The PDK used here is ASAP7 with modified .lib files: the timing, capacitance and power values were changed, while the .lef, .gds and wire RC files are unchanged. All results below are for the modified .lib, and differ from what the original PDK gives.

==> src/rtl/vend_sequencer_pkg.sv <==
`default_nettype none
// ============================================================================
// vend_sequencer_pkg : coin codes and state encoding for the vending front end
// Rev 1.0
// ============================================================================
package vend_sequencer_pkg;

  localparam logic [1:0] COIN_NONE = 2'b00;
  localparam logic [1:0] COIN_05   = 2'b01;
  localparam logic [1:0] COIN_10   = 2'b10;
  localparam logic [1:0] COIN_BAD  = 2'b11;

  typedef enum logic [1:0] {
    ST_IDLE     = 2'd0,
    ST_DISPENSE = 2'd1,
    ST_CHANGE   = 2'd2,
    ST_FAULT    = 2'd3
  } vend_state_t;

endpackage
`default_nettype wire

==> src/rtl/vend_timeout.sv <==
`default_nettype none
// ============================================================================
// vend_timeout : clear/enable cycle counter that flags when TIMEOUT is reached
// Rev 1.0
// ============================================================================
module vend_timeout #(
  parameter int TO_W    = 8,
  parameter int TIMEOUT = 200
) (
  input  logic clk,
  input  logic rst,
  input  logic clr,
  input  logic en,
  output logic expired
);

  localparam logic [TO_W-1:0] LIMIT = TO_W'(TIMEOUT);

  logic [TO_W-1:0] cnt;

  // Saturates at LIMIT so a stalled wait can never wrap back to "fresh".
  always_ff @(posedge clk or posedge rst) begin
    if (rst)
      cnt <= '0;
    else if (clr)
      cnt <= '0;
    else if (en && (cnt != LIMIT))
      cnt <= cnt + TO_W'(1);
  end

  assign expired = en && (cnt == LIMIT);

endmodule
`default_nettype wire

==> src/rtl/vend_sequencer.sv <==
`default_nettype none
// ============================================================================
// vend_sequencer : coin gating, actuator handshakes, stock tracking and fault
// Rev 1.0
// ============================================================================
module vend_sequencer
  import vend_sequencer_pkg::*;
#(
  parameter int CNT_W      = 4,
  parameter int STOCK_INIT = 8,
  parameter int TO_W       = 8,
  parameter int TIMEOUT    = 200
) (
  input  logic             clk,
  input  logic             rst,
  input  logic [1:0]       coin_in,
  input  logic             sell,
  input  logic             change,
  input  logic             motor_done,
  input  logic             chg_done,
  input  logic             restock,
  input  logic [CNT_W-1:0] restock_cnt,
  output logic [1:0]       coins_out,
  output logic             coin_reject,
  output logic             motor_req,
  output logic             chg_req,
  output logic             busy,
  output logic             sold_out,
  output logic             fault,
  output logic [CNT_W-1:0] stock
);

  vend_state_t      state, state_n;
  logic             chg_pend, chg_pend_n;
  logic             dec, to_clr, to_en, expired, violation, accept;
  logic [CNT_W-1:0] add, stock_n;
  logic [CNT_W:0]   sum;

  vend_timeout #(.TO_W(TO_W), .TIMEOUT(TIMEOUT)) u_timeout (
    .clk     (clk),
    .rst     (rst),
    .clr     (to_clr),
    .en      (to_en),
    .expired (expired)
  );

  assign accept    = (state == ST_IDLE) && !sell && !sold_out;
  assign coins_out = (accept && (coin_in != COIN_BAD)) ? coin_in : COIN_NONE;
  assign violation = (change && !sell) || (sell && (state != ST_IDLE));
  assign to_en     = (state == ST_DISPENSE) || (state == ST_CHANGE);

  always_comb begin
    state_n    = state;
    chg_pend_n = chg_pend;
    dec        = 1'b0;
    to_clr     = 1'b0;
    case (state)
      ST_IDLE: begin
        if (violation) begin
          state_n = ST_FAULT;
        end else if (sell) begin
          state_n    = ST_DISPENSE;
          chg_pend_n = change;
          to_clr     = 1'b1;
        end
      end
      ST_DISPENSE: begin
        if (violation) begin
          state_n = ST_FAULT;
        end else if (motor_done) begin
          dec = 1'b1;
          if (chg_pend) begin
            state_n = ST_CHANGE;
            to_clr  = 1'b1;
          end else begin
            state_n = ST_IDLE;
          end
        end else if (expired) begin
          state_n = ST_FAULT;
        end
      end
      ST_CHANGE: begin
        if (violation) begin
          state_n = ST_FAULT;
        end else if (chg_done) begin
          state_n    = ST_IDLE;
          chg_pend_n = 1'b0;
        end else if (expired) begin
          state_n = ST_FAULT;
        end
      end
      default: state_n = ST_FAULT;
    endcase
  end

  // Decrement is suppressed only when it would underflow an empty stock.
  assign add     = restock ? restock_cnt : '0;
  assign sum     = {1'b0, stock} + {1'b0, add}
                 - {{CNT_W{1'b0}}, (dec && ((stock != '0) || (add != '0)))};
  assign stock_n = sum[CNT_W] ? {CNT_W{1'b1}} : sum[CNT_W-1:0];

  always_ff @(posedge clk or posedge rst) begin
    if (rst) begin
      state       <= ST_IDLE;
      chg_pend    <= 1'b0;
      stock       <= CNT_W'(STOCK_INIT);
      sold_out    <= (STOCK_INIT == 0);
      coin_reject <= 1'b0;
      motor_req   <= 1'b0;
      chg_req     <= 1'b0;
      busy        <= 1'b0;
      fault       <= 1'b0;
    end else begin
      state       <= state_n;
      chg_pend    <= chg_pend_n;
      stock       <= stock_n;
      sold_out    <= (stock_n == '0);
      coin_reject <= (coin_in != COIN_NONE) && (!accept || (coin_in == COIN_BAD));
      motor_req   <= (state_n == ST_DISPENSE);
      chg_req     <= (state_n == ST_CHANGE);
      busy        <= (state_n != ST_IDLE);
      fault       <= (state_n == ST_FAULT);
    end
  end

endmodule
`default_nettype wire

==> config.mk <==
export PLATFORM = asap7
export DESIGN_NAME = vend_sequencer
export DESIGN_NICKNAME = d
export VERILOG_FILES = /design/src/rtl/vend_sequencer_pkg.sv /design/src/rtl/vend_timeout.sv /design/src/rtl/vend_sequencer.sv
export SDC_FILE = /design/constraint.sdc
export NUM_CORES = 1
export LEC_CHECK = 0
export BC_NLDM_LIB_FILES = /design/modified/asap7sc7p5t_AO_RVT_FF_nldm_211120.lib /design/modified/asap7sc7p5t_INVBUF_RVT_FF_nldm_220122.lib /design/modified/asap7sc7p5t_OA_RVT_FF_nldm_211120.lib /design/modified/asap7sc7p5t_SIMPLE_RVT_FF_nldm_211120.lib /design/modified/asap7sc7p5t_SEQ_RVT_FF_nldm_220123.lib
export BUFFER_PORTS_ARGS = -buffer_cell BUFx2_ASAP7_75t_R
export CAP_MARGIN = 10
export CELL_PAD_IN_SITES_DETAIL_PLACEMENT = 0
export CELL_PAD_IN_SITES_GLOBAL_PLACEMENT = 1
export CORE_MARGIN = 1.2
export CORE_UTILIZATION = 40
export CORNER = BC
export DETAILED_ROUTE_END_ITERATION = 12
export GPL_ROUTABILITY_DRIVEN = 0
export PLACE_DENSITY_LB_ADDON = 0.25
export SKIP_LAST_GASP = 1
export SLEW_MARGIN = 0
export SYNTH_ARGS = -nofsm -noshare
export SYNTH_HDL_FRONTEND = slang
export SYNTH_SLANG_ARGS = --single-unit
export TNS_END_PERCENT = 20
==> constraint.sdc <==
# times in ps, capacitances in fF
create_clock -name clk -period 340 [get_ports clk]
set_clock_uncertainty 15 [all_clocks]
set_input_delay 102 -clock clk [delete_from_list [all_inputs] [get_ports clk]]
set_output_delay 102 -clock clk [all_outputs]
set_load 3 [all_outputs]
==> asap7_excerpts/config.mk <==
# From asap7/config.mk (excerpt)
# The design's config.mk overrides what is set with ?=.
export DONT_USE_CELLS          = *x1p*_ASAP7* *xp*_ASAP7*
export DONT_USE_CELLS          += SDF* ICG*
export PLACE_DENSITY ?= 0.60
export MIN_ROUTING_LAYER       ?= M2
export MIN_CLK_ROUTING_LAYER   ?= M4
export MAX_ROUTING_LAYER       ?= M7
==> asap7_excerpts/tech.lef <==
# From asap7/lef/asap7_tech_1x_201209.lef (excerpt)
LAYER M2
  TYPE ROUTING ;
  DIRECTION HORIZONTAL ;
  WIDTH 0.018 ;
  PITCH 0.045 0.036 ;
END M2
LAYER M3
  TYPE ROUTING ;
  DIRECTION VERTICAL ;
  PITCH 0.036 ;
  WIDTH 0.018 ;
END M3
LAYER M4
  TYPE ROUTING ;
  DIRECTION HORIZONTAL ;
  PITCH 0.048 ;
  WIDTH 0.024 ;
END M4
LAYER M5
  TYPE ROUTING ;
  DIRECTION VERTICAL ;
  PITCH 0.048 ;
  WIDTH 0.024 ;
END M5
LAYER M6
  TYPE ROUTING ;
  DIRECTION HORIZONTAL ;
  PITCH 0.064 ;
  WIDTH 0.032 ;
END M6
LAYER M7
  TYPE ROUTING ;
  DIRECTION VERTICAL ;
  PITCH 0.064 ;
  WIDTH 0.032 ;
  TYPE ROUTING ;
  DIRECTION VERTICAL ;
END M7
# From asap7/lef/asap7sc7p5t_28_R_1x_220121a.lef (excerpt)
SITE asap7sc7p5t
  CLASS CORE ;
  SIZE 0.054 BY 0.270 ;
END asap7sc7p5t
==> asap7_excerpts/setRC.tcl <==
# From asap7/setRC.tcl (excerpt)
# kohm/um and fF/um, for estimates until the routed wires are extracted.
set_layer_rc -layer M2 -resistance 4.62311E-02 -capacitance 1.84542E-01
set_layer_rc -layer M3 -resistance 3.63251E-02 -capacitance 1.53955E-01
set_layer_rc -layer M4 -resistance 2.03083E-02 -capacitance 1.89434E-01
set_layer_rc -layer M5 -resistance 1.93005E-02 -capacitance 1.71593E-01
set_layer_rc -layer M6 -resistance 1.18619E-02 -capacitance 1.76146E-01
set_layer_rc -layer M7 -resistance 1.25311E-02 -capacitance 1.47030E-01
set_wire_rc -signal -resistance 3.23151E-02 -capacitance 1.73323E-01
set_wire_rc -clock -resistance 5.13971E-02 -capacitance 1.44549E-01
==> asap7_excerpts/modified/cells.lib <==
/* modified .lib: these are not the original PDK's values */
/* An excerpt, not the whole library; the values are the modified ones that the flow read. It holds,
   for a selection of cell families, the type with the most instances after synthesis of run 1. Some
   cells of the worst setup path after layout of run 1 are included. Some of that path's arcs have
   their delay table, with only the index points near the path's slews and loads. Of an arc's
   conditions, only those that set its delay on the path are kept. Further tables are examples, with
   their first few index points only. Units and nominal conditions, the same in each file, are given
   once. Other cells, attributes and tables are omitted. */
/* /design/modified/asap7sc7p5t_AO_RVT_FF_nldm_211120.lib (modified) */
library (asap7sc7p5t_AO_RVT_FF_nldm_211120) {
  delay_model : table_lookup;
  capacitive_load_unit (1,ff);
  leakage_power_unit : "1pW";
  time_unit : "1ps";
  voltage_unit : "1V";
  input_threshold_pct_fall : 50;
  input_threshold_pct_rise : 50;
  nom_voltage : 0.77;
  output_threshold_pct_fall : 50;
  output_threshold_pct_rise : 50;
  slew_lower_threshold_pct_fall : 10;
  slew_lower_threshold_pct_rise : 10;
  slew_upper_threshold_pct_fall : 90;
  slew_upper_threshold_pct_rise : 90;
  lu_table_template (delay_template_7x7_x1) {
    variable_1 : input_net_transition;
    variable_2 : total_output_net_capacitance;
  }
  cell (AO21x1_ASAP7_75t_R) {
    area : 0.08748;
    leakage_power () {
      value : 123.023;
    }
    pin (Y) {
      direction : output;
      function : "(A1 * A2) + (B)";
      max_capacitance : 46.08;
    }
    pin (A1) {
      direction : input;
      capacitance : 0.651008;
    }
    pin (A2) {
      direction : input;
      capacitance : 0.665882;
    }
    pin (B) {
      direction : input;
      capacitance : 0.666186;
    }
  }
  cell (AOI21x1_ASAP7_75t_R) {
    area : 0.11664;
    pin (Y) {
      direction : output;
      function : "(!A1 * !B) + (!A2 * !B)";
      max_capacitance : 23.04;
      timing () {
        related_pin : "B";
        timing_sense : negative_unate;
        timing_type : combinational;
        when : "(A1 * !A2)";
        cell_rise (delay_template_7x7_x1) {
          index_1 ("20, 40, 80");
          index_2 ("1.44, 2.88");
          values ( \
            "19.9508, 25.7498", \
            "25.6621, 33.2587", \
            "33.1595, 43.0752" \
          );
        }
      }
    }
    pin (A1) {
      direction : input;
      capacitance : 1.30178;
    }
    pin (A2) {
      direction : input;
      capacitance : 1.14426;
    }
    pin (B) {
      direction : input;
      capacitance : 1.3037;
    }
  }
}
/* /design/modified/asap7sc7p5t_INVBUF_RVT_FF_nldm_220122.lib (modified) */
library (asap7sc7p5t_INVBUF_RVT_FF_nldm_211120) {
  lu_table_template (delay_template_7x7_x1) {
    variable_1 : input_net_transition;
    variable_2 : total_output_net_capacitance;
  }
  power_lut_template (power_template_7x7_x1) {
    variable_1 : input_transition_time;
    variable_2 : total_output_net_capacitance;
  }
  cell (BUFx2_ASAP7_75t_R) {
    area : 0.0729;
    pin (Y) {
      direction : output;
      function : "A";
      max_capacitance : 92.16;
      timing () {
        related_pin : "A";
        timing_sense : positive_unate;
        timing_type : combinational;
        cell_fall (delay_template_7x7_x1) {
          index_1 ("5, 10, 20");
          index_2 ("2.88, 5.76");
          values ( \
            "13.5768, 16.8963", \
            "15.0032, 18.2972", \
            "17.7301, 21.0264" \
          );
        }
      }
    }
    pin (A) {
      direction : input;
      capacitance : 0.588583;
    }
  }
  cell (BUFx3_ASAP7_75t_R) {
    area : 0.08748;
    leakage_power () {
      value : 153.949;
    }
    pin (Y) {
      direction : output;
      function : "A";
      max_capacitance : 92.16;
    }
    pin (A) {
      direction : input;
      capacitance : 0.707383;
    }
  }
  cell (INVx1_ASAP7_75t_R) {
    area : 0.04374;
    leakage_power () {
      value : 35.5517;
    }
    pin (Y) {
      direction : output;
      function : "!A";
      max_capacitance : 46.08;
      internal_power () {
        related_pin : "A";
        rise_power (power_template_7x7_x1) {
          index_1 ("5, 10");
          index_2 ("0.72, 1.44");
          values ( \
            "0.243538, 0.250821", \
            "0.234485, 0.238869" \
          );
        }
      }
    }
    pin (A) {
      direction : input;
      capacitance : 0.629019;
    }
  }
  cell (INVx2_ASAP7_75t_R) {
    area : 0.05832;
    pin (Y) {
      direction : output;
      function : "!A";
      max_capacitance : 92.16;
      timing () {
        related_pin : "A";
        timing_sense : negative_unate;
        timing_type : combinational;
        cell_rise (delay_template_7x7_x1) {
          index_1 ("10, 20, 40");
          index_2 ("2.88, 5.76, 11.52");
          values ( \
            "10.6616, 15.413, 24.9549", \
            "14.0786, 19.7986, 29.3361", \
            "18.6889, 26.4501, 37.9292" \
          );
        }
      }
    }
    pin (A) {
      direction : input;
      capacitance : 1.21481;
    }
  }
}
/* /design/modified/asap7sc7p5t_OA_RVT_FF_nldm_211120.lib (modified) */
library (asap7sc7p5t_OA_RVT_FF_nldm_211120) {
  lu_table_template (delay_template_7x7_x1) {
    variable_1 : input_net_transition;
    variable_2 : total_output_net_capacitance;
  }
  cell (OAI21x1_ASAP7_75t_R) {
    area : 0.11664;
    leakage_power () {
      value : 98.9006;
    }
    pin (Y) {
      direction : output;
      function : "(!A1 * !A2) + (!B)";
      max_capacitance : 46.08;
      timing () {
        related_pin : "A1";
        timing_sense : negative_unate;
        timing_type : combinational;
        cell_rise (delay_template_7x7_x1) {
          index_1 ("5, 10, 20");
          index_2 ("0.72, 1.44, 2.88");
          values ( \
            "8.9202, 11.1618, 15.499", \
            "10.6815, 12.888, 17.2384", \
            "13.621, 16.3502, 21.0103" \
          );
        }
      }
    }
    pin (A1) {
      direction : input;
      capacitance : 0.929407;
    }
    pin (A2) {
      direction : input;
      capacitance : 0.80919;
    }
    pin (B) {
      direction : input;
      capacitance : 1.03417;
    }
  }
}
/* /design/modified/asap7sc7p5t_SIMPLE_RVT_FF_nldm_211120.lib (modified) */
library (asap7sc7p5t_SIMPLE_RVT_FF_nldm_250407) {
  lu_table_template (delay_template_7x7) {
    variable_1 : input_net_transition;
    variable_2 : total_output_net_capacitance;
  }
  power_lut_template (power_template_7x7) {
    variable_1 : input_transition_time;
    variable_2 : total_output_net_capacitance;
  }
  cell (AND3x1_ASAP7_75t_R) {
    area : 0.08748;
    cell_leakage_power : 54.81;
    leakage_power () {
      value : 54.81;
    }
    pin (Y) {
      direction : output;
      function : "(A * B * C)";
      max_capacitance : 46.08;
      internal_power () {
        related_pin : "C";
        rise_power (power_template_7x7) {
          index_1 ("5, 10");
          index_2 ("0.72, 1.44, 2.88");
          values ( \
            "0.702522, 0.7216, 0.744622", \
            "0.681807, 0.70068, 0.723773" \
          );
        }
      }
    }
    pin (A) {
      direction : input;
      capacitance : 0.503058;
    }
    pin (B) {
      direction : input;
      capacitance : 0.471584;
    }
    pin (C) {
      direction : input;
      capacitance : 0.496971;
    }
  }
  cell (AND4x2_ASAP7_75t_R) {
    area : 0.11664;
    pin (Y) {
      direction : output;
      function : "(A * B * C * D)";
      max_capacitance : 92.16;
      timing () {
        related_pin : "B";
        timing_sense : positive_unate;
        timing_type : combinational;
        cell_rise (delay_template_7x7) {
          index_1 ("5, 10, 20");
          index_2 ("1.44, 2.88, 5.76");
          values ( \
            "21.8256, 24.6674, 29.3059", \
            "22.6447, 25.4915, 30.1233", \
            "24.3952, 27.2367, 31.8645" \
          );
        }
      }
    }
    pin (A) {
      direction : input;
      capacitance : 0.505773;
    }
    pin (B) {
      direction : input;
      capacitance : 0.472504;
    }
    pin (C) {
      direction : input;
      capacitance : 0.470753;
    }
    pin (D) {
      direction : input;
      capacitance : 0.484405;
    }
  }
  cell (FAx1_ASAP7_75t_R) {
    area : 0.20412;
    pin (CON) {
      direction : output;
      function : "(!A * !B) + (!A * !CI) + (!B * !CI)";
      max_capacitance : 46.08;
      timing () {
        related_pin : "A";
        timing_sense : negative_unate;
        timing_type : combinational;
        when : "(!B * CI)";
        cell_fall (delay_template_7x7) {
          index_1 ("20, 40, 80");
          index_2 ("0.72, 1.44");
          values ( \
            "16.4026, 20.0149", \
            "19.5216, 23.6246", \
            "23.7886, 28.7555" \
          );
        }
      }
    }
    pin (SN) {
      direction : output;
      function : "(A * B * !CI) + (A * !B * CI) + (!A * B * CI) + (!A * !B * !CI)";
      max_capacitance : 46.08;
    }
    pin (A) {
      direction : input;
      capacitance : 2.14544;
    }
    pin (B) {
      direction : input;
      capacitance : 2.35408;
    }
    pin (CI) {
      direction : input;
      capacitance : 1.73385;
    }
  }
  cell (MAJx2_ASAP7_75t_R) {
    area : 0.13122;
    cell_leakage_power : 144.297;
    leakage_power () {
      value : 144.297;
    }
    pin (Y) {
      direction : output;
      function : "(A * B) + (A * C) + (B * C)";
      max_capacitance : 92.16;
    }
    pin (A) {
      direction : input;
      capacitance : 0.693093;
    }
    pin (B) {
      direction : input;
      capacitance : 1.31323;
    }
    pin (C) {
      direction : input;
      capacitance : 1.13091;
    }
  }
  cell (NAND2x1_ASAP7_75t_R) {
    area : 0.08748;
    cell_leakage_power : 77.4042;
    leakage_power () {
      value : 77.4042;
    }
    pin (Y) {
      direction : output;
      function : "(!A) + (!B)";
      max_capacitance : 46.08;
      timing () {
        related_pin : "A";
        timing_sense : negative_unate;
        timing_type : combinational;
        cell_rise (delay_template_7x7) {
          index_1 ("5, 10");
          index_2 ("0.72, 1.44, 2.88");
          values ( \
            "9.07328, 11.4159, 15.9697", \
            "10.991, 13.3476, 17.9324" \
          );
        }
      }
    }
    pin (A) {
      direction : input;
      capacitance : 0.820025;
    }
    pin (B) {
      direction : input;
      capacitance : 0.821218;
    }
  }
  cell (NOR2x1_ASAP7_75t_R) {
    area : 0.08748;
    cell_leakage_power : 77.9839;
    leakage_power () {
      value : 77.9839;
    }
    pin (Y) {
      direction : output;
      function : "(!A * !B)";
      max_capacitance : 46.08;
      timing () {
        related_pin : "A";
        timing_sense : negative_unate;
        timing_type : combinational;
        cell_rise (delay_template_7x7) {
          index_1 ("5, 10");
          index_2 ("0.72, 1.44, 2.88");
          values ( \
            "9.54156, 12.1981, 17.3939", \
            "11.2554, 13.9967, 19.2186" \
          );
        }
      }
    }
    pin (A) {
      direction : input;
      capacitance : 0.860658;
    }
    pin (B) {
      direction : input;
      capacitance : 0.87231;
    }
  }
  cell (OR2x2_ASAP7_75t_R) {
    area : 0.08748;
    cell_leakage_power : 100.391;
    leakage_power () {
      value : 100.391;
    }
    pin (Y) {
      direction : output;
      function : "(A) + (B)";
      max_capacitance : 92.16;
    }
    pin (A) {
      direction : input;
      capacitance : 0.476519;
    }
    pin (B) {
      direction : input;
      capacitance : 0.474795;
    }
  }
  cell (OR5x1_ASAP7_75t_R) {
    area : 0.11664;
    pin (Y) {
      direction : output;
      function : "(A) + (B) + (C) + (D) + (E)";
      max_capacitance : 46.08;
      timing () {
        related_pin : "E";
        timing_sense : positive_unate;
        timing_type : combinational;
        cell_fall (delay_template_7x7) {
          index_1 ("5, 10");
          index_2 ("0.72, 1.44, 2.88");
          values ( \
            "38.4401, 42.3137, 48.5987", \
            "39.4596, 43.3235, 49.6218" \
          );
        }
      }
    }
    pin (A) {
      direction : input;
      capacitance : 0.470892;
    }
    pin (B) {
      direction : input;
      capacitance : 0.433657;
    }
    pin (C) {
      direction : input;
      capacitance : 0.431993;
    }
    pin (D) {
      direction : input;
      capacitance : 0.43233;
    }
    pin (E) {
      direction : input;
      capacitance : 0.466169;
    }
  }
  cell (TIEHIx1_ASAP7_75t_R) {
    area : 0.04374;
    cell_leakage_power : 0.78701;
    leakage_power () {
      value : 0.78701;
    }
    pin (H) {
      direction : output;
      function : "1";
    }
  }
  cell (XNOR2x2_ASAP7_75t_R) {
    area : 0.16038;
    cell_leakage_power : 197.587;
    leakage_power () {
      value : 197.587;
    }
    pin (Y) {
      direction : output;
      function : "(A * B) + (!A * !B)";
      max_capacitance : 92.16;
      timing () {
        related_pin : "B";
        timing_sense : non_unate;
        timing_type : combinational;
        cell_rise (delay_template_7x7) {
          index_1 ("10, 20");
          index_2 ("1.44, 2.88");
          values ( \
            "28.2724, 31.2183", \
            "31.697, 34.6411" \
          );
        }
      }
    }
    pin (A) {
      direction : input;
      capacitance : 1.09306;
    }
    pin (B) {
      direction : input;
      capacitance : 1.02448;
    }
  }
}
/* /design/modified/asap7sc7p5t_SEQ_RVT_FF_nldm_220123.lib (modified) */
library (asap7sc7p5t_SEQ_RVT_FF_nldm_220123) {
  lu_table_template (delay_template_7x7) {
    variable_1 : input_net_transition;
    variable_2 : total_output_net_capacitance;
  }
  power_lut_template (passive_power_template_7x1) {
    variable_1 : input_transition_time;
  }
  cell (DFFASRHQNx1_ASAP7_75t_R) {
    area : 0.37908;
    leakage_power () {
      value : 284.1;
    }
    pin (QN) {
      direction : output;
      function : "IQN";
      max_capacitance : 46.08;
      timing () {
        related_pin : "CLK";
        timing_sense : non_unate;
        timing_type : rising_edge;
        cell_rise (delay_template_7x7) {
          index_1 ("5, 10");
          index_2 ("0.72, 1.44, 2.88");
          values ( \
            "31.0329, 33.9997, 38.8965", \
            "32.3056, 35.2808, 40.1801" \
          );
        }
      }
    }
    pin (CLK) {
      direction : input;
      capacitance : 0.447805;
      internal_power () {
        when : "(!D * !RESETN * !SETN * !QN)";
        rise_power (passive_power_template_7x1) {
          index_1 ("5, 10");
          values ( \
            "0.464955, 0.458227" \
          );
        }
      }
    }
    pin (D) {
      direction : input;
      capacitance : 0.554852;
    }
    pin (RESETN) {
      direction : input;
      capacitance : 0.714589;
    }
    pin (SETN) {
      direction : input;
      capacitance : 1.03637;
    }
    ff (IQN,IQNN) {
      clear : "!SETN";
      clocked_on : "CLK";
      next_state : "!D";
      preset : "!RESETN";
    }
  }
}
# results with the modified .lib
[Cells and area after synthesis of run 1, for the excerpt's cell types]
Instances and area
  INVx1: number 27, area 1.181 µm²
  DFFASRHQNx1: number 21, area 7.961 µm²
  AND3x1: number 10, area 0.875 µm²
  NAND2x1: number 9, area 0.787 µm²
  OR2x2: number 7, area 0.612 µm²
  OAI21x1: number 6, area 0.700 µm²
  XNOR2x2: number 5, area 0.802 µm²
  AO21x1: number 5, area 0.437 µm²
  NOR2x1: number 5, area 0.437 µm²
  MAJx2: number 3, area 0.394 µm²
  INVx2: number 3, area 0.175 µm²
  FAx1: number 2, area 0.408 µm²
  AOI21x1: number 2, area 0.233 µm²
  BUFx3: number 2, area 0.175 µm²
  AND4x2: number 1, area 0.117 µm²
  OR5x1: number 1, area 0.117 µm²
  BUFx2: number 1, area 0.073 µm²
  TIEHIx1: number 1, area 0.044 µm²
  other types (17): number 37, area 4.141 µm²
  total: number 148, area 19.668 µm²

[Worst setup path after layout of run 1, arc by arc]
With extracted wires. A load is pins plus wire; the timer also models wire resistance, so a delay can differ from the table's value at that load.
Launch
  path kind: input to register
  input arrival: 102.0 ps
Arc by arc
  BUFx2: arc A to Y, edges fall to fall, input wire delay 0.1 ps, input slew 0.3 ps, load 3.04 fF, cell delay 12.4 ps
  OR2x2: arc A to Y, edges fall to fall, input wire delay 0.2 ps, input slew 9.6 ps, load 1.28 fF, cell delay 21.2 ps
  OR5x1: arc E to Y, edges fall to fall, input wire delay 0.1 ps, input slew 9.1 ps, load 1.91 fF, cell delay 45.1 ps
  AOI21x1: arc B to Y, edges fall to rise, input wire delay 0.2 ps, input slew 22.3 ps, load 2.18 fF, cell delay 23.6 ps
  FAx1: arc A to CON, edges rise to fall, input wire delay 0.1 ps, input slew 29.9 ps, load 1.24 fF, cell delay 20.7 ps
  INVx2: arc A to Y, edges fall to rise, input wire delay 0.1 ps, input slew 28.0 ps, load 4.94 fF, cell delay 20.3 ps
  FAx1: arc A to CON, edges rise to fall, input wire delay 0.5 ps, input slew 27.4 ps, load 1.09 fF, cell delay 19.5 ps
  XOR2x2: arc A to Y, edges fall to rise, input wire delay 0.1 ps, input slew 26.3 ps, load 1.14 fF, cell delay 36.6 ps
  XNOR2x2: arc B to Y, edges rise to rise, input wire delay 0.1 ps, input slew 10.9 ps, load 1.48 fF, cell delay 28.6 ps
  AND4x2: arc B to Y, edges rise to rise, input wire delay 0.1 ps, input slew 11.6 ps, load 0.59 fF, cell delay 21.2 ps
End of the path
  arrival time: 353.0 ps
  required time: 343.9 ps
  path slack: -9.1 ps

# results with the modified .lib
==> results.toml, run 1 <==
[placement]
placed_cell_area_um2 = 24.4
place.port_buffers = 24
placedCellCount = 250
detailed_placement_wirelength_estimate_um = 292

[critical_path]
r2r_start = "state[1]$_DFF_PP0_"
max_fanout_on_critical_path = 4
setup.worst_path.end_class = "register"
critPathLaunchType = "input pin"
worst_ep_required_time_ps = 344
worst_setup_path_startpoint = "sell"
arrival_ps = 353
worst-setup-path-type = "in2reg"

[die]
floorplan.die.height_um = 9.41
die_w_um = 9.41
rows = 25
initial_utilization_pct = 41.8
ioPinCount = 25
core_um2 = 47.0
fp.dieArea_um2 = 88.6

[cells_and_area]
area_taken_by_multi_input_logic_gates_um2 = 9.94
finish.instance_area_um2 = 24.8
antenna_cells_inserted = 0
register_area_um2 = 7.96
layout.cells.non_filler = 254
fillers = 272
postLayoutCoreUtil_pct = 52.7
post_route_cells_drive_above_1_share_pct = 36.8
design.final.nets = 220
syn2layout_area_growth_pct = 26.1

[clock_network]
clock-root-buffer = "BUFx2_ASAP7_75t_R"
clock_tree_from_tritoncts = "done"
htree_levels = 1
worst_skew_pair.late_latency_ps = 29
cts_made_buffers = 3
path_clk_slew_ps = 22
tritoncts_num_sinks = 21
cts_max_path_buffers = 2
holdBufCountCts = 0

[detailed_routing]
drt-vias-per-instance = 5.67
detail_route.wirelength.m2_um = 132
detailroute.via_count = 1439
drtAntennaViolNets = 0
drt_first_pass_iters = 4
detailroute.wirelength.m4_um = 28
drcViolationCount = 0
detail_route.iter0.violations = 45
totalWireLength_um = 361
drt-wirelength-per-cell_um = 1.42
m3_length_um = 185

[sta]
setup_violations = 3
timing.slew.headroom_pct = 65.1
final_critical_path_setup_slack_ps = -9.11
slew_at_the_pin_with_the_worst_max_slew_slack_ps = 112
hold_viol_final = 0
grt_setup_unrepaired = "yes"
final_max_slew_viol_count = 0
finalSetupTns_ps = -20.0
layout_min_cycle_time_ps = 349
clock.fmax_ghz = 2.86
finalCritPeriodShare_pct = 103

[grt]
grt_max_degree = 16
grt_pass1_wl_um = 621
track_usage_pct = 5.40
grt.overflow.total = 0
first_global_vias = 1403

[synth]
number_of_distinct_library_cells_after_synthesis = 35
ys_seq_elements = 21
post_synth_instance_area_um2 = 19.7
syn_area_per_cell_um2 = 0.133
yosys_warnings = 1
post_synth_inst_count = 148
sequential_cell_area_fraction_in_the_yosys_report_pct = 40.5

[worst_hold_path]
class_of_the_worst_hold_path = "reg2reg"
worstHoldStart = "u_timeout.cnt[5]$_DFFE_PP0P_"

[run]
max_cap_violations = 0

[run_status]
status = "finished, violations left"
violated_checks = "negative setup slack"

[power_and_ir_drop]
p_leak_nw = 16.0
ir_worst_vdd_uv = 3410
power_density_nw_per_um2 = 14800
[state kept, by name, summed over array words and instances, names as in the netlist]
| signal | flops |
|---|---|
| sold_out | 1 |
| coin_reject | 1 |
| stock | 4 |
| busy | 1 |
| chg_req | 1 |
| chg_pend | 1 |
| u_timeout.cnt | 8 |
| state | 2 |
| motor_req | 1 |
| fault | 1 |
[final cells by class]
type / instances / area share [%]
tie cells: 21 / 3.70
inverters: 30 / 5.47
multi-input cells: 92 / 40.1
flip-flops and latches: 21 / 32.1
repair buffers: 36 / 11.3
clock buffers: 4 / 1.47
well taps: 50 / 5.88
[stage by stage]
| step | setup slack [ps] | hold WS [ps] | power (mW) |
|---|---|---|---|
| after global placement | -39.5 | 27.7 | 0.311 |
| after global routing | -14.6 | 31.4 | 0.378 |
| after CTS | -8.07 | 29.1 | 0.369 |
| after floorplan | -22.0 | 26.1 | 0.276 |
| final | -9.11 | 28.8 | 0.366 |
| after detailed placement | -39.4 | 28.3 | 0.313 |
[layer usage]
layer	track usage [%]	part of all wire, %
M3	11.5	51
M6	0	0
M4	1.94	7.8
M5	1.88	3.9
M7	0	0
M2	10.8	37
[Yosys cell counts]
master                   number  share of area, %
AND2x2_ASAP7_75t_R            8               3.6
AND3x1_ASAP7_75t_R           10               4.4
AND3x2_ASAP7_75t_R            1              0.52
AND4x1_ASAP7_75t_R            4               2.1
AND4x2_ASAP7_75t_R            1              0.59
AND5x1_ASAP7_75t_R            2               1.2
AO21x1_ASAP7_75t_R            5               2.2
AO21x2_ASAP7_75t_R            1              0.52
AO221x1_ASAP7_75t_R           1              0.74
AO22x2_ASAP7_75t_R            1              0.74
AO32x1_ASAP7_75t_R            2               1.2
AOI21x1_ASAP7_75t_R           2               1.2
BUFx2_ASAP7_75t_R             1              0.37
BUFx3_ASAP7_75t_R             2              0.89
BUFx4f_ASAP7_75t_R            1              0.59
DFFASRHQNx1_ASAP7_75t_R      21                40
FAx1_ASAP7_75t_R              2               2.1
INVx1_ASAP7_75t_R            27               6.0
INVx2_ASAP7_75t_R             3              0.89
MAJx2_ASAP7_75t_R             3               2.0
NAND2x1_ASAP7_75t_R           9               4.0
NAND2x2_ASAP7_75t_R           1              0.74
NOR2x1_ASAP7_75t_R            5               2.2
NOR3x1_ASAP7_75t_R            1              0.82
OA211x2_ASAP7_75t_R           1              0.59
OA21x2_ASAP7_75t_R            2               1.0
OAI21x1_ASAP7_75t_R           6               3.6
OR2x2_ASAP7_75t_R             7               3.1
OR3x1_ASAP7_75t_R             5               2.2
OR4x1_ASAP7_75t_R             2               1.0
OR5x1_ASAP7_75t_R             1              0.59
TIEHIx1_ASAP7_75t_R           1              0.22
XNOR2x1_ASAP7_75t_R           3               2.7
XNOR2x2_ASAP7_75t_R           5               4.1
XOR2x2_ASAP7_75t_R            1              0.82
[report_power, final]
| part | switching [mW] | internal (mW) | total (mW) |
|---|---|---|---|
| Combinational | 0.0688 | 0.119 | 0.187 |
| Clock | 0.0274 | 0.0291 | 0.0565 |
| Sequential | 0.0103 | 0.112 | 0.122 |
| Total | 0.106 | 0.260 | 0.366 |
[worst paths after layout]
| path | to | slack [ps] | cells past startpoint |
|---|---|---|---|
| max in group asynchronous | coin_reject$_DFF_PP0_ | 175 | 3 |
| min | u_timeout.cnt[5]$_DFFE_PP0P_ | 29 | 2 |
| min in group asynchronous | u_timeout.cnt[2]$_DFFE_PP0P_ | 85 | 2 |
| max reg2reg | sold_out$_DFF_PP0_ | 28 | 9 |
| max | sold_out$_DFF_PP0_ | -9 | 10 |
| min reg2reg | u_timeout.cnt[5]$_DFFE_PP0P_ | 29 | 2 |
[placed cells by master (no fill, tap or decap), types with 6 or more instances in the layout]
cell type	synthesis	layout
OAI21x1_ASAP7_75t_R	6	6
TIEHIx1_ASAP7_75t_R	1	21
AND2x2_ASAP7_75t_R	8	8
BUFx3_ASAP7_75t_R	2	12
OR2x2_ASAP7_75t_R	7	7
DFFASRHQNx1_ASAP7_75t_R	21	21
NAND2x1_ASAP7_75t_R	9	9
BUFx2_ASAP7_75t_R	1	27
AND3x1_ASAP7_75t_R	10	10
INVx1_ASAP7_75t_R	27	27
[repair_timing]
item,in CTS,in global routing
gates resized for setup,0,0
hold endpoints to repair,0,0
setup buffers,0,0
pin swaps,0,0
setup endpoints to repair,3,4
[critical path, cell delays in order]
cell and delay [ps]:
BUFx2_ASAP7_75t_R 12, OR2x2_ASAP7_75t_R 21, OR5x1_ASAP7_75t_R 45, AOI21x1_ASAP7_75t_R 24
FAx1_ASAP7_75t_R 21, INVx2_ASAP7_75t_R 20, FAx1_ASAP7_75t_R 20, XOR2x2_ASAP7_75t_R 37
XNOR2x2_ASAP7_75t_R 29, AND4x2_ASAP7_75t_R 21
[cell families (layout without fill, tap and decap cells)]
family,after synthesis,in the layout,synth area share [%]
flip-flops,21,21,40.5
AND/OR/NAND/NOR,57,57,27.1
adder cells (fa/ha/maj),5,5,4.08
XOR/XNOR,9,9,7.56
AO/OA/AOI/OAI,21,21,11.8
buffers and inverters,34,70,8.75
other,1,21,0.222
Power figures use the tool's default switching activity.
==> run 2: changes to the inputs <==
BUFFER_PORTS_ARGS = default   (was -buffer_cell BUFx2_ASAP7_75t_R)
CORE_UTILIZATION = 44   (was 40)
CTS_CLUSTER_DIAMETER = 5   (was default)
DONT_BUFFER_PORTS = 1   (was default)
# results with the modified .lib
==> results.toml, run 2 (synthesized netlist as in run 1, its figures left out) <==
[critical_path]
worst_r2r_path_depth = 12
arrival_ps = 339
regToRegEndpoint = "stock[3]$_DFF_PP1_"
crit_family = "compound AO/OA/AOI/OAI gates"
worst-setup-path-type = "in2reg"
worst_ep_required_time_ps = 344
critPathMaxStageDelay_ps = 34
r2r_start = "state[0]$_DFF_PP0_"
crit_slowest_cell = "AO221x1_ASAP7_75t_R"
cell_by_cell_trace_of_the_critical_path = "NOR2x1 -> AND4x1 -> XNOR2x2 -> NAND2x1 -> FAx1 -> INVx2 -> BUFx3 -> AO21x1 -> AO221x1 -> OA21x2 -> BUFx3 -> NAND2x1"
setup.worst_path.end_class = "register"
critPathLaunchType = "input pin"
ff2ff_setup_slack_ps = 35
max_fanout_on_critical_path = 6
critPathBufInv = 3

[worst_hold_path]
hold_end = "u_timeout.cnt[4]$_DFFE_PP0P_"
timing.hold.worst_path_depth = 2
class_of_the_worst_hold_path = "reg2reg"
worstHoldStart = "u_timeout.cnt[4]$_DFFE_PP0P_"

[sta]
finalCritPeriodShare_pct = 98.5
slew_at_the_pin_with_the_worst_max_slew_slack_ps = 152
hold_viol_final = 0
timing.slew.headroom_pct = 52.4
clock.fmax_ghz = 2.98
finalHoldWorstSlack_ps = 28.1
final_critical_path_setup_slack_ps = 4.95
layout_min_cycle_time_ps = 335
final_max_slew_viol_count = 0
grt_setup_unrepaired = "no"
setup_violations = 0

[cells_and_area]
layout_commonest_cell = "INVx1_ASAP7_75t_R"
biggestRegsByFlops = "u_timeout.cnt (8), stock (4), state (2)"
finish.instance_area_um2 = 22.5
largest_reg_flops = 8
design.final.nets = 191
post_route_cells_drive_above_1_share_pct = 26.3
final_cell_mix = "27 x INVx1_ASAP7_75t_R, 21 x DFFASRHQNx1_ASAP7_75t_R, 21 x TIEHIx1_ASAP7_75t_R"
area_taken_by_multi_input_logic_gates_um2 = 9.94
syn2layout_area_growth_pct = 14.4
register_area_um2 = 7.96
largest_register = "u_timeout.cnt"
fillers = 226
layout.cells.non_filler = 223
postLayoutCoreUtil_pct = 52.3
antenna_cells_inserted = 0

[placement]
placed_cell_area_um2 = 22.2
place.port_buffers = 0
detailed_placement_wirelength_estimate_um = 268
post-place-ws_ps = -25.3
placedCellCount = 219

[clock_network]
clock-root-buffer = "BUFx2_ASAP7_75t_R"
cts.repair_timing.setup_buffer_count = 0
cts_made_buffers = 3
cts_repair_resized_insts = 0
htree_levels = 1
tritoncts_num_sinks = 21
clock_tree_from_tritoncts = "done"
worst_skew_pair.late_latency_ps = 30
holdBufCountCts = 0
path_clk_slew_ps = 24
cts_max_path_buffers = 2

[detailed_routing]
totalWireLength_um = 327
drtAntennaViolNets = 0
detail_route.iter0.violations = 41
drt-vias-per-instance = 5.88
drt-wirelength-per-cell_um = 1.47
detailroute.via_count = 1311
drt_first_pass_iters = 3
drcViolationCount = 0

[grt]
grt_max_degree = 22
first_global_vias = 1276
track_usage_pct = 5.30
grt.overflow.total = 0
grt_pass1_wl_um = 558

[die]
ioPinCount = 25
initial_utilization_pct = 45.7
fp.dieArea_um2 = 82.5
die_w_um = 9.09
floorplan.die.height_um = 9.09
rows = 24
core_um2 = 43.0

[run]
max_cap_violations = 0

[power_and_ir_drop]
power_density_nw_per_um2 = 15200
p_leak_nw = 13.9
ir_worst_vdd_uv = 3420

[run_status]
status = "finished clean"
run 2: per-stage QoR:
stage / TNS, ps / power (mW)
floorplan: -38.3 / 0.276
global placement: -103 / 0.296
detailed placement: -103 / 0.297
CTS: 0 / 0.343
global route: 0 / 0.354
finish: 0 / 0.341
run 2: cell type report:
cell class                      instances  area share (%)
Tap cell                               48            6.22
Tie cell                               21            4.08
Timing Repair Buffer                    7            2.72
Clock buffer                            3           0.972
Inverter                               30            6.03
Clock inverter                          1           0.389
Multi-Input combinational cell         92            44.2
Sequential cell                        21            35.4
run 2: routing by layer:
metal	share of wire [%]	track usage [%]	wire length, um	up-vias
M3	46	9.98	150	75
M5	5.5	2.09	18	0
M6	0	0	0	0
M7	0	0	0	-
M1	-	-	-	503
M2	39	12.1	127	717
M4	9.8	1.75	32	16
run 2: worst max-delay path by stage:
stage	from	to	slack, ps	cells past startpoint
2_1_floorplan	sell	sold_out$_DFF_PP0_	-22	9
3_3_place_gp	sell	stock[3]$_DFF_PP1_	-25	12
3_5_place_dp	sell	sold_out$_DFF_PP0_	-25	9
4_1_cts	sell	stock[3]$_DFF_PP1_	6	12
5_1_grt	sell	stock[3]$_DFF_PP1_	0.5	12
6_report	sell	stock[3]$_DFF_PP1_	5	12
run 2: power breakdown:
part           internal [mW]  switching (mW)
combinational          0.108          0.0632
clock                 0.0187          0.0294
sequential             0.112          0.0103
total                  0.238           0.103
run 2: worst register-to-register path, stage delays in order, from the launching register on:
cell and delay (ps):
DFFASRHQNx1_ASAP7_75t_R 38, INVx1_ASAP7_75t_R 15, AND4x1_ASAP7_75t_R 24, XNOR2x2_ASAP7_75t_R 31
NAND2x1_ASAP7_75t_R 11, FAx1_ASAP7_75t_R 23, INVx2_ASAP7_75t_R 18, BUFx3_ASAP7_75t_R 16
AO21x1_ASAP7_75t_R 22, AO221x1_ASAP7_75t_R 34, OA21x2_ASAP7_75t_R 24, BUFx3_ASAP7_75t_R 13
NAND2x1_ASAP7_75t_R 9
==> run 3: changes to the inputs <==
CORE_UTILIZATION = 46   (was 44)
CTS_BUF_LIST = BUFx4_ASAP7_75t_R BUFx8_ASAP7_75t_R   (was default)
PLACE_DENSITY = 0.76   (was default)
PLACE_DENSITY_LB_ADDON = default   (was 0.25)
RECOVER_POWER = 100   (was default)
# results with the modified .lib
==> results.toml, run 3 (synthesized netlist as in run 1, its figures left out) <==
[run_status]
status = "finished clean"

[detailed_routing]
detailroute.wirelength.m4_um = 40
drt_first_pass_iters = 2
detail_route.iter0.violations = 14
drcViolationCount = 0
detail_route.wirelength.m2_um = 122
totalWireLength_um = 337
top_signal_layer_used = "M5"
detailroute.via_count = 1342
m3_length_um = 158
drt-wirelength-per-cell_um = 1.52
drtAntennaViolNets = 0
drt-vias-per-instance = 6.07

[die]
floorplan.die.height_um = 8.94
rows = 23
ioPinCount = 25
initial_utilization_pct = 48.9
core_um2 = 40.2
fp.dieArea_um2 = 79.9
die_w_um = 8.94

[power_and_ir_drop]
power_density_nw_per_um2 = 16300
p_leak_nw = 13.8
totalPowerFinal_mw = 0.366
ir_worst_vdd_uv = 5510

[placement]
detailed_placement_wirelength_estimate_um = 268
placedCellCount = 217
post-place-ws_ps = -26.8
placed_cell_area_um2 = 22.1
place.port_buffers = 0

[sta]
finalSetupTns_ps = 0
setup_violations = 0
grt_setup_unrepaired = "no"
hold_viol_final = 0
final_critical_path_setup_slack_ps = 8.25
final_max_slew_viol_count = 0
finalHoldWorstSlack_ps = 28.2
finalCritPeriodShare_pct = 97.6
timing.slew.headroom_pct = 52.9
clock.fmax_ghz = 3.01
layout_min_cycle_time_ps = 332
slew_at_the_pin_with_the_worst_max_slew_slack_ps = 151

[cells_and_area]
antenna_cells_inserted = 0
final_cell_mix = "28 x INVx1_ASAP7_75t_R, 21 x DFFASRHQNx1_ASAP7_75t_R, 21 x TIEHIx1_ASAP7_75t_R"
syn2layout_area_growth_pct = 14.2
layout.cells.non_filler = 221
post_route_cells_drive_above_1_share_pct = 25.1
largest_reg_flops = 8
largest_register = "u_timeout.cnt"
register_area_um2 = 7.96
design.final.nets = 191
fillers = 230
postLayoutCoreUtil_pct = 55.8
area_taken_by_multi_input_logic_gates_um2 = 9.93
layout_commonest_cell = "INVx1_ASAP7_75t_R"
finish.instance_area_um2 = 22.5
biggestRegsByFlops = "u_timeout.cnt (8), stock (4), state (2)"

[clock_network]
cts.repair_timing.setup_buffer_count = 0
cts_made_buffers = 3
cts_max_path_buffers = 2
holdBufCountCts = 0
tritoncts_num_sinks = 21
clock_tree_from_tritoncts = "done"
path_clk_slew_ps = 17
worst_skew_pair.late_latency_ps = 35
htree_levels = 1
cts_repair_resized_insts = 0
clock-root-buffer = "BUFx4_ASAP7_75t_R"

[worst_hold_path]
class_of_the_worst_hold_path = "reg2reg"
timing.hold.worst_path_depth = 2

[grt]
grt.overflow.total = 0
track_usage_pct = 5.46
first_global_vias = 1270
grt_max_degree = 22
grt_pass1_wl_um = 568

[critical_path]
critPathMaxStageDelay_ps = 46
crit_slowest_cell = "OR5x1_ASAP7_75t_R"
ff2ff_setup_slack_ps = 30
worst_r2r_path_depth = 10
cell_by_cell_trace_of_the_critical_path = "OR2x2 -> OR5x1 -> AOI21x1 -> FAx1 -> INVx2 -> FAx1 -> XOR2x2 -> XNOR2x2 -> AND4x2"
worst_ep_required_time_ps = 347
worst-setup-path-type = "in2reg"
critPathMostFrequentCell = "FAx1_ASAP7_75t_R"
critPathLaunchType = "input pin"
setup.worst_path.end_class = "register"
max_fanout_on_critical_path = 6
arrival_ps = 339

[run]
max_cap_violations = 0
[run 3: power breakdown]
part | switching (mW) | leakage, nW | internal [mW]
clock | 0.0300 | 0.341 | 0.0307
sequential | 0.00967 | 3.54 | 0.113
combinational | 0.0665 | 9.89 | 0.116
[run 3: area by class of cell]
class	instances	area share, %
multi-input cells	92	44.2
flip-flops and latches	21	35.5
inverters	30	5.97
well taps	46	5.97
tie cells	21	4.09
repair buffers	7	2.53
clock buffers	3	1.36
clock inverters	1	0.390
[run 3: critical path: cells and delay by family]
kind	cells	cell delay, ps
AOI/OAI and AO/OA	1	24
xor gates and xnor gates	2	66
adders and majority gates	2	40
buffers and inverters	1	20
and+or+nand+nor	3	86
[run 3: final timing paths]
path | from | end
setup / recovery | sell | sold_out$_DFF_PP0_
hold / removal | u_timeout.cnt[4]$_DFFE_PP0P_ | u_timeout.cnt[4]$_DFFE_PP0P_
setup reg to reg | state[1]$_DFF_PP0_ | sold_out$_DFF_PP0_
hold reg to reg | u_timeout.cnt[4]$_DFFE_PP0P_ | u_timeout.cnt[4]$_DFFE_PP0P_
max in group asynchronous | rst | stock[3]$_DFF_PP1_
min in group asynchronous | rst | stock[1]$_DFF_PP0_
[run 3: layer usage]
| layer | global-route usage [%] | up-vias |
|---|---|---|
| M7 | 0 | - |
| M6 | 0 | 0 |
| M5 | 1.52 | 0 |
| M4 | 2.45 | 14 |
| M3 | 10.9 | 84 |
| M2 | 11.8 | 740 |
| M1 | - | 504 |
